**config.mk**
```make
export PLATFORM = ihp-sg13g2
export DESIGN_NAME = disp_scan_mux
export DESIGN_NICKNAME = d
export VERILOG_FILES = /design/src/rtl/disp_pkg.sv /design/src/rtl/hex7seg.sv /design/src/rtl/disp_scan_mux.sv
export SDC_FILE = /design/constraint.sdc
export NUM_CORES = 1
export LEC_CHECK = 0
export ABC_AREA = 1
export ABC_CLOCK_PERIOD_IN_PS = 2700
export BUFFER_PORTS_ARGS = -buffer_cell sg13g2_buf_2
export CORE_MARGIN = 20
export CORE_UTILIZATION = 35
export CTS_CLUSTER_DIAMETER = 150
export DETAILED_ROUTE_END_ITERATION = 7
export GPL_ROUTABILITY_DRIVEN = 0
export HOLD_SLACK_MARGIN = 0.08
export PLACE_DENSITY = 0.65
export SLEW_MARGIN = 10
export SYNTH_ARGS = -nofsm -noshare
export SYNTH_HDL_FRONTEND = slang
export SYNTH_SLANG_ARGS = --single-unit
```
**constraint.sdc**
```tcl
create_clock -name clk -period 2.7 [get_ports clk]
set_input_delay 0.54 -clock clk [delete_from_list [all_inputs] [get_ports clk]]
set_output_delay 0.54 -clock clk [all_outputs]
set_load 0.1 [all_outputs]
```
**src/rtl/disp_pkg.sv**
```systemverilog
// ============================================================================
//  disp_pkg
//  Shared display constants: active-low hex glyph table and blanking values.
//  Revision: 1.0
// ============================================================================
`default_nettype none

package disp_pkg;

  localparam logic [7:0] BLANK  = 8'hFF;
  localparam logic       AN_OFF = 1'b1;

  // Active-low {g,f,e,d,c,b,a} for 0-9, A, b, C, d, E, F
  localparam logic [6:0] GLYPH [16] = '{
    7'h40, 7'h79, 7'h24, 7'h30, 7'h19, 7'h12, 7'h02, 7'h78,
    7'h00, 7'h10, 7'h08, 7'h03, 7'h46, 7'h21, 7'h06, 7'h0E
  };

endpackage

`default_nettype wire

```
**src/rtl/hex7seg.sv**
```systemverilog
// ============================================================================
//  hex7seg
//  Combinational nibble to active-low 7-segment glyph decode.
//  Revision: 1.0
// ============================================================================
`default_nettype none

module hex7seg
  import disp_pkg::*;
(
  input  logic [3:0] i_nib,
  output logic [6:0] o_seg
);

  assign o_seg = GLYPH[i_nib];

endmodule

`default_nettype wire

```
**src/rtl/disp_scan_mux.sv**
```systemverilog
// ============================================================================
//  disp_scan_mux
//  Multi-channel, tear-free, time-multiplexed common-anode 7-segment driver.
//  Revision: 1.0
// ============================================================================
`default_nettype none

module disp_scan_mux
  import disp_pkg::*;
#(
  parameter  int CHANNELS     = 8,
  parameter  int DIGITS       = 8,
  parameter  int SCAN_DIV     = 16,
  parameter  int BLINK_DIV    = 25,
  parameter  int DWELL_FRAMES = 256,
  localparam int c_CW         = $clog2(CHANNELS)
)(
  input  logic                         clk,
  input  logic                         RSTN,
  input  logic                         en,
  input  logic                         auto_mode,
  input  logic [c_CW-1:0]              sel,
  input  logic [CHANNELS*DIGITS*4-1:0] data_in,
  input  logic [CHANNELS*DIGITS-1:0]   point_in,
  input  logic [CHANNELS*DIGITS-1:0]   blink_in,
  output logic [7:0]                   seg,
  output logic [DIGITS-1:0]            an,
  output logic [4*DIGITS-1:0]          disp_num,
  output logic [c_CW-1:0]              cur_chan
);

  localparam int c_DW  = $clog2(DIGITS);
  localparam int c_DWW = (DWELL_FRAMES > 1) ? $clog2(DWELL_FRAMES) : 1;

  localparam logic [c_DW-1:0]  c_DIG_LAST = c_DW'(DIGITS - 1);
  localparam logic [c_CW-1:0]  c_CH_LAST  = c_CW'(CHANNELS - 1);
  localparam logic [c_DWW-1:0] c_DW_LAST  = c_DWW'(DWELL_FRAMES - 1);

  logic [SCAN_DIV-1:0]  r_pre;
  logic [BLINK_DIV-1:0] r_blink_cnt;
  logic                 r_blink_ph;
  logic [c_DW-1:0]      r_dig;
  logic [c_DWW-1:0]     r_dw;
  logic [c_CW-1:0]      r_cur_chan;
  logic [4*DIGITS-1:0]  r_disp_num;
  logic [DIGITS-1:0]    r_pt_mask;
  logic [DIGITS-1:0]    r_bl_mask;
  logic                 r_auto_q;
  logic                 r_lit;
  logic [7:0]           r_seg;
  logic [DIGITS-1:0]    r_an;

  logic                 w_tick;
  logic                 w_frame;
  logic                 w_mode_chg;
  logic [c_CW-1:0]      w_sel_clamp;
  logic [c_CW-1:0]      w_next_chan;
  logic [c_DWW-1:0]     w_next_dw;
  logic [DIGITS-1:0]    w_an;
  logic [6:0]           w_glyph;

  always_comb begin
    w_tick      = en && (r_pre == '1);
    w_frame     = w_tick && (r_dig == c_DIG_LAST);
    w_mode_chg  = (auto_mode != r_auto_q);
    w_sel_clamp = (int'(sel) >= CHANNELS) ? '0 : sel;
    w_next_chan = r_cur_chan;
    w_next_dw   = r_dw;

    if (w_mode_chg) begin
      w_next_dw = '0;
    end

    // A mode toggle coinciding with a boundary suppresses the dwell step.
    if (w_frame) begin
      if (!auto_mode) begin
        w_next_chan = w_sel_clamp;
      end else if (!w_mode_chg) begin
        if (r_dw == c_DW_LAST) begin
          w_next_dw   = '0;
          w_next_chan = (r_cur_chan == c_CH_LAST) ? '0 : r_cur_chan + 1'b1;
        end else begin
          w_next_dw = r_dw + 1'b1;
        end
      end
    end
  end

  always_comb begin
    w_an = {DIGITS{AN_OFF}};
    if (!(r_bl_mask[r_dig] && r_blink_ph)) begin
      w_an[r_dig] = 1'b0;
    end
  end

  hex7seg u_hex7seg (
    .i_nib (r_disp_num[{r_dig, 2'b00} +: 4]),
    .o_seg (w_glyph)
  );

  always_ff @(posedge clk) begin
    if (!RSTN) begin
      r_pre       <= '0;
      r_blink_cnt <= '0;
      r_blink_ph  <= 1'b0;
      r_dig       <= '0;
      r_dw        <= '0;
      r_cur_chan  <= '0;
      r_disp_num  <= '0;
      r_pt_mask   <= '0;
      r_bl_mask   <= '0;
      r_auto_q    <= 1'b0;
      r_lit       <= 1'b0;
      r_seg       <= BLANK;
      r_an        <= {DIGITS{AN_OFF}};
    end else begin
      r_auto_q <= auto_mode;
      r_dw     <= w_next_dw;

      if (en) begin
        r_pre       <= r_pre + 1'b1;
        r_blink_cnt <= r_blink_cnt + 1'b1;
        if (r_blink_cnt == '1) begin
          r_blink_ph <= ~r_blink_ph;
        end
        if (w_tick) begin
          r_dig <= (r_dig == c_DIG_LAST) ? '0 : r_dig + 1'b1;
          r_lit <= 1'b1;
        end
        if (w_frame) begin
          r_cur_chan <= w_next_chan;
          r_disp_num <= data_in[int'(w_next_chan)*4*DIGITS +: 4*DIGITS];
          r_pt_mask  <= point_in[int'(w_next_chan)*DIGITS +: DIGITS];
          r_bl_mask  <= blink_in[int'(w_next_chan)*DIGITS +: DIGITS];
        end
      end

      // Digits stay dark until the first tick has stepped the scan.
      if (en && r_lit) begin
        r_an  <= w_an;
        r_seg <= {~r_pt_mask[r_dig], w_glyph};
      end else begin
        r_an  <= {DIGITS{AN_OFF}};
        r_seg <= BLANK;
      end
    end
  end

  assign seg      = r_seg;
  assign an       = r_an;
  assign disp_num = r_disp_num;
  assign cur_chan = r_cur_chan;

endmodule

`default_nettype wire

```
## Word level (Yosys, flattened, before mapping)

Memory sizes are Yosys's and may differ from the RTL's. A register that Yosys moved wholly into a read port is not among the register bits.
Index checks and enable logic that the tools add are counted.

| cells by class | value |
|---|---|
| $add $sub $neg | 5 |
| order comparisons | 3 |
| bitwise gates (word level) | 6 |
| shift operators | 4 |
| multiplexer cells | 19 |
| eq/ne operators | 6 |
| reduce and logical (&&, ||, !) cells | 11 |

Operators by type and width:

| kind | count |
|---|---|
| indexed part select 256 x 9 -> 32 bit | 1 |
| indexed part select 64 x 7 -> 8 bit | 2 |
| two-way mux 8 bit | 5 |
| indexed part select 32 x 6 -> 4 bit | 1 |
| adder 25 x 1 -> 25 bit (second input constant) | 1 |
| equality test 25 bit (second input constant) | 1 |
| two-way mux 3 bit | 6 |
| adder 16 x 1 -> 16 bit (second input constant) | 1 |
| equality test 16 bit (second input constant) | 1 |
| two-way mux 7 bit | 2 |
| adder 8 x 1 -> 8 bit (second input constant) | 1 |
| equality test 8 bit (second input constant) | 1 |
| NOT 8 bit | 1 |
| AND reduction 2 bit | 4 |
| adder 3 x 1 -> 3 bit (second input constant) | 2 |
| binary-select mux 1 bit (select 3 bit) | 2 |
| equality test 3 bit (second input constant) | 2 |
| >= comparator 5 bit (second input constant) | 1 |
| logical AND 1 bit | 5 |
| NOT 4 -> 5 bit | 1 |
| < comparator 3 x 4 -> 1 bit (second input constant) | 1 |
| NOT 1 bit | 4 |
| demux 1 bit (select 3 bit) | 1 |
| >= comparator 3 x 1 -> 1 bit (second input constant) | 1 |
| other kinds (4) | 6 |

| storage, ports and cells | value |
|---|---|
| word-level logic and storage cells | 68 |
| bits in read-only memories | 112 |
| flip-flop bits (word level) | 122 |
| output and inout port bits | 51 |
| memories | 1 |
| bits of input ports | 391 |

Memories:

| memory | depth | bits a word | read ports | clocked after Yosys merged registers in | wr ports | line | RTL |
|---|---|---|---|---|---|---|---|
| (no name shown) | 16 | 7 | 1 | 1 | 0 | hex7seg.sv:15 | `assign o_seg = GLYPH[i_nib];` |

## Depth between registers and ports, before layout

Gate-level depths: netlist of the first run.

| depth | value |
|---|---|
| word-level depth | 7 |
| depth in mapped cells | 19 |
| mapped depth without buffers | 17 |

## Cells and area by module

From an unflattened synthesis of the first run, not the netlist that was laid out.

| unflattened totals | value |
|---|---|
| cell total of the unflattened synthesis | 1484 |
| area, all modules | 18187.1 µm² |

Modules (own cells, without submodules):

| module | cells each | times used | area each (µm²) |
|---|---|---|---|
| disp_scan_mux | 1447 | 1 | 17835.1 |
| hex7seg | 37 | 1 | 352.0 |

## Worst setup path before layout of the first run

No wires, ideal clock.

| timing | value |
|---|---|
| kind | input -> register |
| start | input en |
| end | register r_disp_num[0] (netlist: disp_num[0]) |
| setup time | 130 ps |
| stages | 19 |
| arrival | 1958 ps |
| slack | 612 ps |
| cells stage by stage | nand2_2 nor2b_2 nand2_2 nor2_2 nand2_2 nor3_2 nand2_2 nor2_2 inv_2 o21ai_1 nand2_2 buf_8 buf_16 buf_8 a21oi_2 o21ai_1 nand3_1 nand3_1 o21ai_1 |

| between the ends | value |
|---|---|
| cells in the longest elaborated chain, start to end | 4 |
| elaborated cells between the ends (all ways) | 5 |

RTL lines:

| what | line | RTL |
|---|---|---|
| from (decl) | disp_scan_mux.sv:20 | `input logic en,` |
| logical AND 1 bit | disp_scan_mux.sv:63 | `w_tick = en && (r_pre == '1);` |
| logical AND 1 bit | disp_scan_mux.sv:64 | `w_frame = w_tick && (r_dig == c_DIG_LAST);` |
| two-way mux 3 bit | disp_scan_mux.sv:75 | `if (w_frame) begin` |
| indexed part select 256 x 9 -> 32 bit | disp_scan_mux.sv:132 | `r_disp_num <= data_in[int'(w_next_chan)*4*DIGITS +: 4*DIGITS];` |
| to (signal assigned) | disp_scan_mux.sv:132 |  |
| to (decl) | disp_scan_mux.sv:45 | `logic [4*DIGITS-1:0] r_disp_num;` |

Several ways; a longest one is shown, not always the timed one.
A chain may end at the register's enable or synchronous reset.

## Worst setup path after layout of the first run

| timing | value |
|---|---|
| start | input en |
| end | register r_disp_num[13] (netlist: disp_num[13]) |

Same word-level chain as after synthesis.

==> metrics.md, run 1 <==
| Metric | Value |
|---|---|
| Switching share of power | `roughly 17%` |
| Max-fanout violation count | `1` |
| Largest area contributor in the netlist | `dfrbpq_1` |
| Area of the core | `approximately 49000 µm²` |
| Clk sink count | `between 100 and 150` |
| Worst path most repeated cell | `nand2_2` |
| Post-synthesis sequential area ratio | `around a third` |
| Initial antenna violation count | `0` |
| Num CTS Buffers | `49` |
| Crit-path max FO | `7` |
| Die Y | `approximately 260 µm` |
| Post-CTS setup buffer count | `0` |
| Worst path required time | `between 2 and 3 ns` |
| GRT Metal3 Usage | `between 10% and 20%` |
| Vias per cell | `roughly 5.5` |
| Grt Metal4 use | `less than 1%` |
| Die width | `around 260 µm` |
| 1st-pass router iterations | `5` |
| Reg power frac | `45.7%` |
| Worst path arrival time | `2.63 ns` |
| Max-slew headroom | `about 78%` |
| Startpoint Class | `input pin` |
| Max Clock Freq | `~420 MHz` |
| Tapcell Cnt | `0` |
| Clk pwr share | `between 40% and 50%` |
| Hold Path Class | `register to register` |
| CTS tree | `built` |
| Violated checks | `max-fanout violations` |
| Comb pwr share | `~7.9%` |
| Vias in the first global route | `12000` |
| Hold slack | `just under 0.3 ns` |
| Actual slew at the worst max-slew pin | `~0.55 ns` |
| Multi-input gate area | `between 9000 and 10000 µm²` |
| Status | `finished with violations` |
| Routed length on Metal4 | `between 2 and 2.5 mm` |
| DP HPWL | `~52 mm` |
| First-pass GRT wire length | `about 87 mm` |
| Most used routing layer | `Metal2` |
| Total wire length | `roughly 61 mm` |
| Metal3 Wirelength | `between 20 and 30 mm` |
| Clock Latency Late Sink | `between 0.3 and 0.4 ns` |
| Clock Path Buffers | `3` |
| Share of the synthesized area in the top cell type | `roughly 34%` |
| Resized cells post-CTS | `0` |
| P_sw | `around 0.00088 W` |
| Post-Syn Instances | `approximately 1400` |
| Leakage | `about 1700 nW` |
| Slew Limit Fails | `0` |
| Total grt overflow | `0` |
| Via count | `11490` |
| Largest net degree at the start of global routing | `17` |
| Crit-path max cell delay | `~0.21 ns` |
| Most frequent cells in the layout | `buf_2, nand3_1, inv_1, nand2b_1, o21ai_1` |
| Max Cap Viol | `0` |
| Avg Inst Size Synth | `approximately 13 µm²` |
| Setup Skew | `just under 0.009 ns` |
| CTS Root Buffer Type | `buf_8` |
| Worst-path clk slew | `0.03 ns` |
| WL per Instance | `between 20 and 30 µm` |
| FF-to-FF path depth | `17` |
| Overall routing resource usage | `between 10 and 15%` |
| GR Layer Usage Metal2 | `between 20% and 30%` |
| RSZ-0062 raised after global routing | `false` |
| Port Buffers | `between 400 and 500` |
| Area Overhead vs Synth | `37.60%` |
| Final Critical Period | `2.394 ns` |
| Routed Metal2 length | `between 20 and 30 mm` |
| # IOs | `about 440` |
| Ant. Diodes | `0` |
| YS warnings | `1` |
| Commonest non-fill, non-tap cell in the layout | `buf_2` |
| CP Cell Sequence | `buf_2 > nand2_2 > nor2b_2 > nand2_2 > nor2_2 > nand2_2 > nor3_2 > nand2_2 > nor2_2 > o21ai_1 > a22oi_1 > buf_4 > buf_1 > buf_1 > nand3_1 > nand3_1 > nand3_1 > o21ai_1` |
| Setup TNS | `0 ns` |
| Yosys cell types | `35` |
| Tcrit/Tclk final | `88.68%` |
| H-tree depth | `5` |
| Power Internal | `between 0.004 and 0.005 W` |
| Worst hold stages | `2` |
| Antenna Violating Nets Remaining | `0` |
| # setup viols final | `0` |
| FF+latch count, synth | `roughly 120` |
| Initial Utilization | `35.97%` |
| Fraction of layout cells with a size suffix above 1 | `31.17%` |
| DRC viols | `0` |
| Register area | `around 6000 µm²` |
| CP Class | `input pin to register` |
| Top cells by area, synth | `dfrbpq_1, nand3_1, nand2b_1, o21ai_1, inv_1` |
| PD cells | `between 200 and 250 nW/µm²` |
| Slowest-stage cell, CP | `a22oi_1` |
| Design Power | `0.005305 W` |
| Layout Nets | `between 2000 and 2500` |
| Crit end category | `register` |
| Iter 0 DRT Violations | `749` |
| Die area | `between 70000 and 80000 µm²` |
| Peak supply drop | `4788 µV` |
| Pre-CTS WS | `-0.07126 ns` |
| Cell Area, Synth | `between 15000 and 20000 µm²` |
| Final worst slack | `around 0.31 ns` |
| Site Rows | `58` |
| Filler cell count | `roughly 3100` |
| Cts hold-fix bufs | `0` |
| Final hold vios | `0` |
metal layers:
metal,up-vias,part of all wire (%)
Metal1,5962,-
Metal2,5229,47
Metal3,285,49
Metal4,10,3.4
Metal5,-,0.19
layout make-up:
type | instances | share of cell area [%]
tie | 122 | 3.632
inverter | 219 | 4.912
timing repair buffer | 604 | 22.58
multi-input combinational | 970 | 38.06
clock buffer | 49 | 6.170
sequential | 122 | 24.51
clock inverter | 6 | 0.1340
kinds of logic (layout without fill, tap and decap cells):
family / after synthesis / in the layout / synth area share [%]
AO/OA/AOI/OAI: 287 / 287 / 17.38
XOR/XNOR: 3 / 3 / 0.2458
buffers and inverters: 313 / 878 / 13.86
flip-flops: 122 / 122 / 33.73
other: 1 / 122 / 0.04096
AND/OR/NAND/NOR: 680 / 680 / 34.75
state kept, by name, summed over array words and instances, names as in the netlist, 3 cells and up:
signal	cells
cur_chan	3
disp_num	32
an	8
r_bl_mask	8
seg	8
r_pre	16
r_pt_mask	8
r_dig	3
r_blink_cnt	25
r_dw	8
power by group through the flow:
stage	clock network [W]	registers, W	logic, W
2_1_floorplan	0	0.00244	0.000180
3_3_place_gp	0	0.00244	0.000407
3_5_place_dp	0	0.00244	0.000408
4_1_cts	0.00249	0.00242	0.000409
5_1_grt	0.00258	0.00242	0.000452
6_report	0.00246	0.00242	0.000417
stage by stage:
step                      utilization [%]  cell area [µm²]  instances
after floorplan                         -            18600       1527
after global placement              46.38            22840       2037
after detailed placement            46.38            22840       2037
after CTS                           49.50            24380       2092
after global routing                49.50            24380       2092
final                               49.50            24380       2092
worst max-delay path, delay by kind of cell:
family	cells	cell delay, ns
AOI/OAI and AO/OA	3	0.37
buffers and inverters	4	0.65
and+or+nand+nor	11	1.07
synthesized netlist by cell type:
cell	count
inv_1	216
a21oi_2	77
inv_2	3
nor2b_1	5
and2_1	6
nor3_1	52
xnor2_1	2
a21oi_1	29
o21ai_1	158
nor4_1	4
nand3_1	253
a221oi_1	3
buf_8	21
nor2b_2	2
dfrbpq_1	122
buf_16	2
nor2_1	77
xor2_1	1
nand2_2	6
nor4_2	1
buf_1	27
nand2b_2	17
a21o_1	2
nand2_1	54
nand2b_1	177
buf_2	30
nand4_1	9
and3_1	1
a22oi_1	18
tiehi	1
nand3b_1	2
or2_1	1
nor3_2	8
buf_4	14
nor2_2	5
final timing paths:
check / start / end / slack [ns]
worst min-delay path: r_bl_mask[6] / r_bl_mask[6] / 0.30
worst max register to register: r_pre[0] / disp_num[13] / 0.34
worst min register to register: r_bl_mask[6] / r_bl_mask[6] / 0.30
worst max-delay path: en / disp_num[13] / 0.31
(Power assumes the default switching activity.)
==> run 2, diff against run 1 <==
--- a/config.mk
+++ b/config.mk
@@ -15,6 +15,7 @@
 export GPL_ROUTABILITY_DRIVEN = 0
 export HOLD_SLACK_MARGIN = 0.08
 export PLACE_DENSITY = 0.65
+export RECOVER_POWER = 100
 export SLEW_MARGIN = 10
 export SYNTH_ARGS = -nofsm -noshare
 export SYNTH_HDL_FRONTEND = slang
==> metrics.md, run 2 (synthesized netlist as in run 1, its figures left out) <==
| Metric | Value |
|---|---|
| Comb pwr share | `7.8%` |
| Power Internal | `roughly 0.0044 W` |
| Hold path start | `r_bl_mask[6]` |
| Reg power frac | `a little under half` |
| # IOs | `about 440` |
| DRC viols | `0` |
| Max-fanout violation count | `1` |
| Die area | `70220 µm²` |
| CTS tree | `built` |
| Actual slew at the worst max-slew pin | `approximately 0.56 ns` |
| Clk pwr share | `between 40% and 50%` |
| Slowest-stage cell, CP | `nand2_1` |
| Area Overhead vs Synth | `36.24%` |
| Clock Path Buffers | `3` |
| Die Y | `265.0 µm` |
| Peak supply drop | `about 4800 µV` |
| Worst path arrival time | `around 2.7 ns` |
| Capture point of the worst path | `disp_num[9]` |
| CP Class | `input pin to register` |
| Final hold vios | `0` |
| DP HPWL | `between 50 and 60 mm` |
| Num CTS Buffers | `between 40 and 50` |
| Commonest non-fill, non-tap cell in the layout | `buf_2` |
| Via count | `roughly 11000` |
| Violated checks | `max-fanout violations` |
| RR Startpoint | `r_pre[0]` |
| PD cells | `219.7 nW/µm²` |
| Setup TNS | `0 ns` |
| Area of the core | `49250 µm²` |
| Resized cells post-CTS | `0` |
| 1st-pass router iterations | `4` |
| Fraction of layout cells with a size suffix above 1 | `a little over a quarter` |
| Most frequent cells in the layout | `buf_2, nand3_1, inv_1, nand2b_1, buf_1` |
| RSZ-0062 raised after global routing | `false` |
| P_sw | `between 0.0008 and 0.0009 W` |
| Slew Limit Fails | `0` |
| # setup viols final | `0` |
| Worst-path clk slew | `~0.020 ns` |
| Largest net degree at the start of global routing | `17` |
| R2R Setup Slk | `between 0.2 and 0.3 ns` |
| Hold slack | `about 0.30 ns` |
| Tapcell Cnt | `0` |
| Delay-heaviest family, CP | `simple AND/OR/NAND/NOR gates` |
| Worst flop-to-flop path endpoint | `disp_num[9]` |
| Startpoint Class | `input pin` |
| Post-CTS setup buffer count | `0` |
| Iter 0 DRT Violations | `734` |
| Initial antenna violation count | `0` |
| Total wire length | `~61 mm` |
| Status | `finished with violations` |
| Site Rows | `just under 60` |
| Cts hold-fix bufs | `0` |
| Leakage | `1666 nW` |
| Initial Utilization | `35.97%` |
| CTS Root Buffer Type | `buf_8` |
| Crit-path max cell delay | `~0.20 ns` |
| CP Cell Sequence | `buf_2 > nand2_2 > nor2b_2 > nand2_1 > nor2_2 > nand2_2 > nor3_2 > nand2_2 > nor2_2 > inv_1 > o21ai_1 > nand2_1 > buf_8 > buf_2 > buf_1 > nand2b_1 > nand3_1 > nand3_1 > nand3_1 > o21ai_1` |
| WL per Instance | `slightly below 30 µm` |
| H-tree depth | `5` |
| Crit-path max FO | `8` |
| Max FFs per register | `32` |
| Hold Path Class | `register to register` |
| Port Buffers | `approximately 440` |
| Switching share of power | `~17%` |
| Final Critical Period | `roughly 2.4 ns` |
| Crit path depth | `20` |
| FF-to-FF path depth | `19` |
| Setup Skew | `between 0.008 and 0.009 ns` |
| Clk sink count | `122` |
| Overall routing resource usage | `a little under an eighth` |
| Worst setup path start | `en` |
| Worst path required time | `just under 3 ns` |
| Tcrit/Tclk final | `roughly 91%` |
| Die width | `about 260 µm` |
| Antenna Violating Nets Remaining | `0` |
| First-pass GRT wire length | `~87 mm` |
| Max Cap Viol | `0` |
| Bufs and invs on worst path | `5` |
| Ant. Diodes | `0` |
| Clock Latency Late Sink | `between 0.3 and 0.4 ns` |
| Max Clock Freq | `408.9 MHz` |
| Layout Nets | `2479` |
| Total grt overflow | `0` |
| Vias in the first global route | `12000` |
| Worst hold stages | `2` |
| Max-slew headroom | `between 70% and 80%` |
| Crit end category | `register` |
| Vias per cell | `approximately 5.5` |
==> run 2: layer usage <==
metal / global-route usage [%] / vias up / wire length [µm]
Metal5: 0 / - / 0
Metal1: - / 5963 / -
Metal3: 20.00 / 283 / 29950
Metal2: 25.23 / 5212 / 28890
Metal4: 0.3466 / 0 / 1931
==> run 2: area by class of cell <==
cell class,instances,area [µm²]
multi-input cells,970,9152
flip-flops and latches,122,5977
fillers,3180,25110
clock buffers,49,1504
tie cells,122,885.4
repair buffers,604,5394
inverters,219,1194
clock inverters,6,32.66
==> run 2: tightest hold or removal path: cells and delay by family (launching register included) <==
family,cells,cell delay [ns]
AO/OA/AOI/OAI,1,0.05
buffers and inverters,1,0.03
flip-flops,1,0.17
==> run 2: how the worst min path moves through the flow <==
stage,end,slack (ns)
2_1_floorplan,r_bl_mask[1],0.28
3_3_place_gp,r_lit,0.29
3_5_place_dp,r_bl_mask[6],0.29
4_1_cts,r_bl_mask[6],0.30
5_1_grt,r_bl_mask[0],0.32
6_report,r_bl_mask[6],0.30
==> run 2: per-stage QoR <==
stage	power, W	util [%]	worst slack (ns)	std cells	area [µm²]
floorplan	0.002621	-	0.6123	1527	18600
global placement	0.002849	46.38	0.02006	2037	22840
detailed placement	0.002850	46.38	-0.07126	2037	22840
CTS	0.005321	49.50	0.3136	2092	24380
global route	0.005454	49.01	0.04163	2092	24140
finish	0.005303	49.01	0.2544	2092	24140
==> run 2: power by group through the flow <==
stage / sequential (W) / clock, W / combinational, W
detailed placement: 0.00244 / 0 / 0.000408
global placement: 0.00244 / 0 / 0.000407
floorplan: 0.00244 / 0 / 0.000180
global route: 0.00242 / 0.00258 / 0.000449
CTS: 0.00242 / 0.00249 / 0.000409
finish: 0.00242 / 0.00246 / 0.000415
==> run 3, diff against run 2 <==
--- a/config.mk
+++ b/config.mk
@@ -8,7 +8,7 @@
 export ABC_AREA = 1
 export ABC_CLOCK_PERIOD_IN_PS = 2700
 export BUFFER_PORTS_ARGS = -buffer_cell sg13g2_buf_2
-export CORE_MARGIN = 20
+export CORE_MARGIN = 35
 export CORE_UTILIZATION = 35
 export CTS_CLUSTER_DIAMETER = 150
 export DETAILED_ROUTE_END_ITERATION = 7
==> metrics.md, run 3 (synthesized netlist as in run 1, its figures left out) <==
| Metric | Value |
|---|---|
| Largest net degree at the start of global routing | `17` |
| Fraction of layout cells with a size suffix above 1 | `between 20 and 30%` |
| Max-slew headroom | `between 70% and 80%` |
| Ant. Diodes | `0` |
| Tapcell Cnt | `0` |
| Metal3 Wirelength | `33.27 mm` |
| Leakage | `around 1700 nW` |
| Peak supply drop | `9940 µV` |
| Worst-path clk slew | `~0.020 ns` |
| Vias per cell | `~5.4` |
| WL per Instance | `between 30 and 40 µm` |
| Total grt overflow | `0` |
| Post-CTS setup buffer count | `0` |
| CTS Root Buffer Type | `buf_8` |
| Setup TNS | `0 ns` |
| PD cells | `about 220 nW/µm²` |
| Num CTS Buffers | `49` |
| Placed Cells | `just over 2000` |
| Hold slack | `just under 0.3 ns` |
| H-tree depth | `5` |
| Crit-path max cell delay | `~0.16 ns` |
| Port Buffers | `441` |
| Die area | `between 80000 and 90000 µm²` |
| Antenna Violating Nets Remaining | `0` |
| CTS tree | `built` |
| DP HPWL | `57.32 mm` |
| Area of the core | `49250 µm²` |
| Total wire length | `around 66 mm` |
| Multi-input gate area | `9206 µm²` |
| Initial Utilization | `a little over a third` |
| Crit-path max FO | `8` |
| Slew Limit Fails | `0` |
| Max FFs per register | `32` |
| Actual slew at the worst max-slew pin | `0.6084 ns` |
| Clock Path Buffers | `3` |
| # IOs | `442` |
| RSZ-0062 raised after global routing | `false` |
| Worst path arrival time | `between 2 and 3 ns` |
| Delay-heaviest family, CP | `simple AND/OR/NAND/NOR gates` |
| Bufs and invs on worst path | `7` |
| Final worst slack | `~0.31 ns` |
| Vias in the first global route | `about 12000` |
| Resized cells post-CTS | `0` |
| Via count | `approximately 11000` |
| Max Clock Freq | `approximately 420 MHz` |
| CP Cell Sequence | `buf_1 > nand2_2 > nor2b_2 > nand2_2 > nor2_2 > nand2_1 > nor3_2 > nand2_2 > nor2_2 > inv_2 > o21ai_1 > nand2_2 > buf_8 > buf_8 > buf_2 > buf_2 > buf_1 > a21oi_1 > o21ai_1 > nand3_1 > nand3_1 > o21ai_1` |
| Register area | `approximately 6000 µm²` |
| Max-fanout violation count | `1` |
| DRC viols | `0` |
| Setup Skew | `slightly above 0.008 ns` |
| Layout Nets | `roughly 2500` |
| Fin cells | `approximately 2100` |
| Worst path required time | `between 2 and 3 ns` |
| Die Y | `295.0 µm` |
| Most frequent cells in the layout | `buf_2, nand3_1, inv_1, buf_1, nand2b_1` |
| Startpoint Class | `input pin` |
| Final hold vios | `0` |
| Violated checks | `max-fanout violations` |
| Area Overhead vs Synth | `36.29%` |
| Hold Path Class | `register to register` |
| Filler cell count | `around 3100` |
| Status | `finished with violations` |
| Clk sink count | `roughly 120` |
| Site Rows | `between 50 and 60` |
| Crit end category | `register` |
| Commonest non-fill, non-tap cell in the layout | `buf_2` |
| Routed length on Metal4 | `about 1.3 mm` |
| Overall routing resource usage | `9.628%` |
| First-pass GRT wire length | `90.63 mm` |
| Initial antenna violation count | `0` |
| # setup viols final | `0` |
| Tcrit/Tclk final | `88.56%` |
| Final Critical Period | `around 2.4 ns` |
| Iter 0 DRT Violations | `around 690` |
| Slowest-stage cell, CP | `nor3_2` |
| Cts hold-fix bufs | `0` |
| Worst path most repeated cell | `nand2_2` |
| Max Cap Viol | `0` |
| Clock Latency Late Sink | `0.37 ns` |
| CP Class | `input pin to register` |
| 1st-pass router iterations | `5` |
| Pre-CTS WS | `~0.037 ns` |
| Routed Metal2 length | `roughly 31 mm` |
| Die width | `295.0 µm` |
[run 3: cell count changes in the layout (fill, tap and decap cells not counted), moves of 2 or more]
| cell | change |
|---|---|
| buf_2 | +3 |
| buf_8 | -2 |
| buf_1 | +10 |
| a21oi_1 | -8 |
| a21oi_2 | +8 |
| inv_2 | +2 |
| inv_1 | -2 |
| buf_4 | -7 |
[run 3: path summary, 6_finish.rpt]
kind / start / end / slack, ns / cells after the start
worst max-delay path: en / disp_num[9] / 0.31 / 22
worst min-delay path: r_pt_mask[5] / r_pt_mask[5] / 0.30 / 2
worst max register to register: r_pre[0] / disp_num[9] / 0.39 / 21
worst min register to register: r_pt_mask[5] / r_pt_mask[5] / 0.30 / 2
[run 3: metal layers]
metal / GRT usage, % / part of all wire (%)
Metal5: 0 / 0
Metal2: 20.91 / 47
Metal4: 0.05899 / 2.0
Metal3: 17.78 / 51
[run 3: tightest hold or removal path, cell delays in order, from the launching register on]
cell and delay [ns]:
dfrbpq_1 0.18, inv_1 0.03, o21ai_1 0.05
[run 3: cell type report]
class,count,area share [%]
clock buffer,49,6.229
clock inverter,6,0.1352
inverter,219,4.959
multi-input combinational,970,38.12
sequential,122,24.75
tie,122,3.667
timing repair buffer,608,22.14
[run 3: stage by stage]
stage	instance area, µm²	util, %	total power (W)
final	24150	49.03	0.005298
after global routing	24150	49.03	0.005453
after CTS	24340	49.42	0.005314
after detailed placement	22800	46.30	0.002846
after global placement	22790	46.28	0.002843
after floorplan	18600	-	0.002621
[run 3: power breakdown]
part           total [W]  switching, W  internal [W]
registers        0.00242    0.00000229       0.00242
logic           0.000411      0.000166      0.000245
clock network    0.00246      0.000703       0.00176
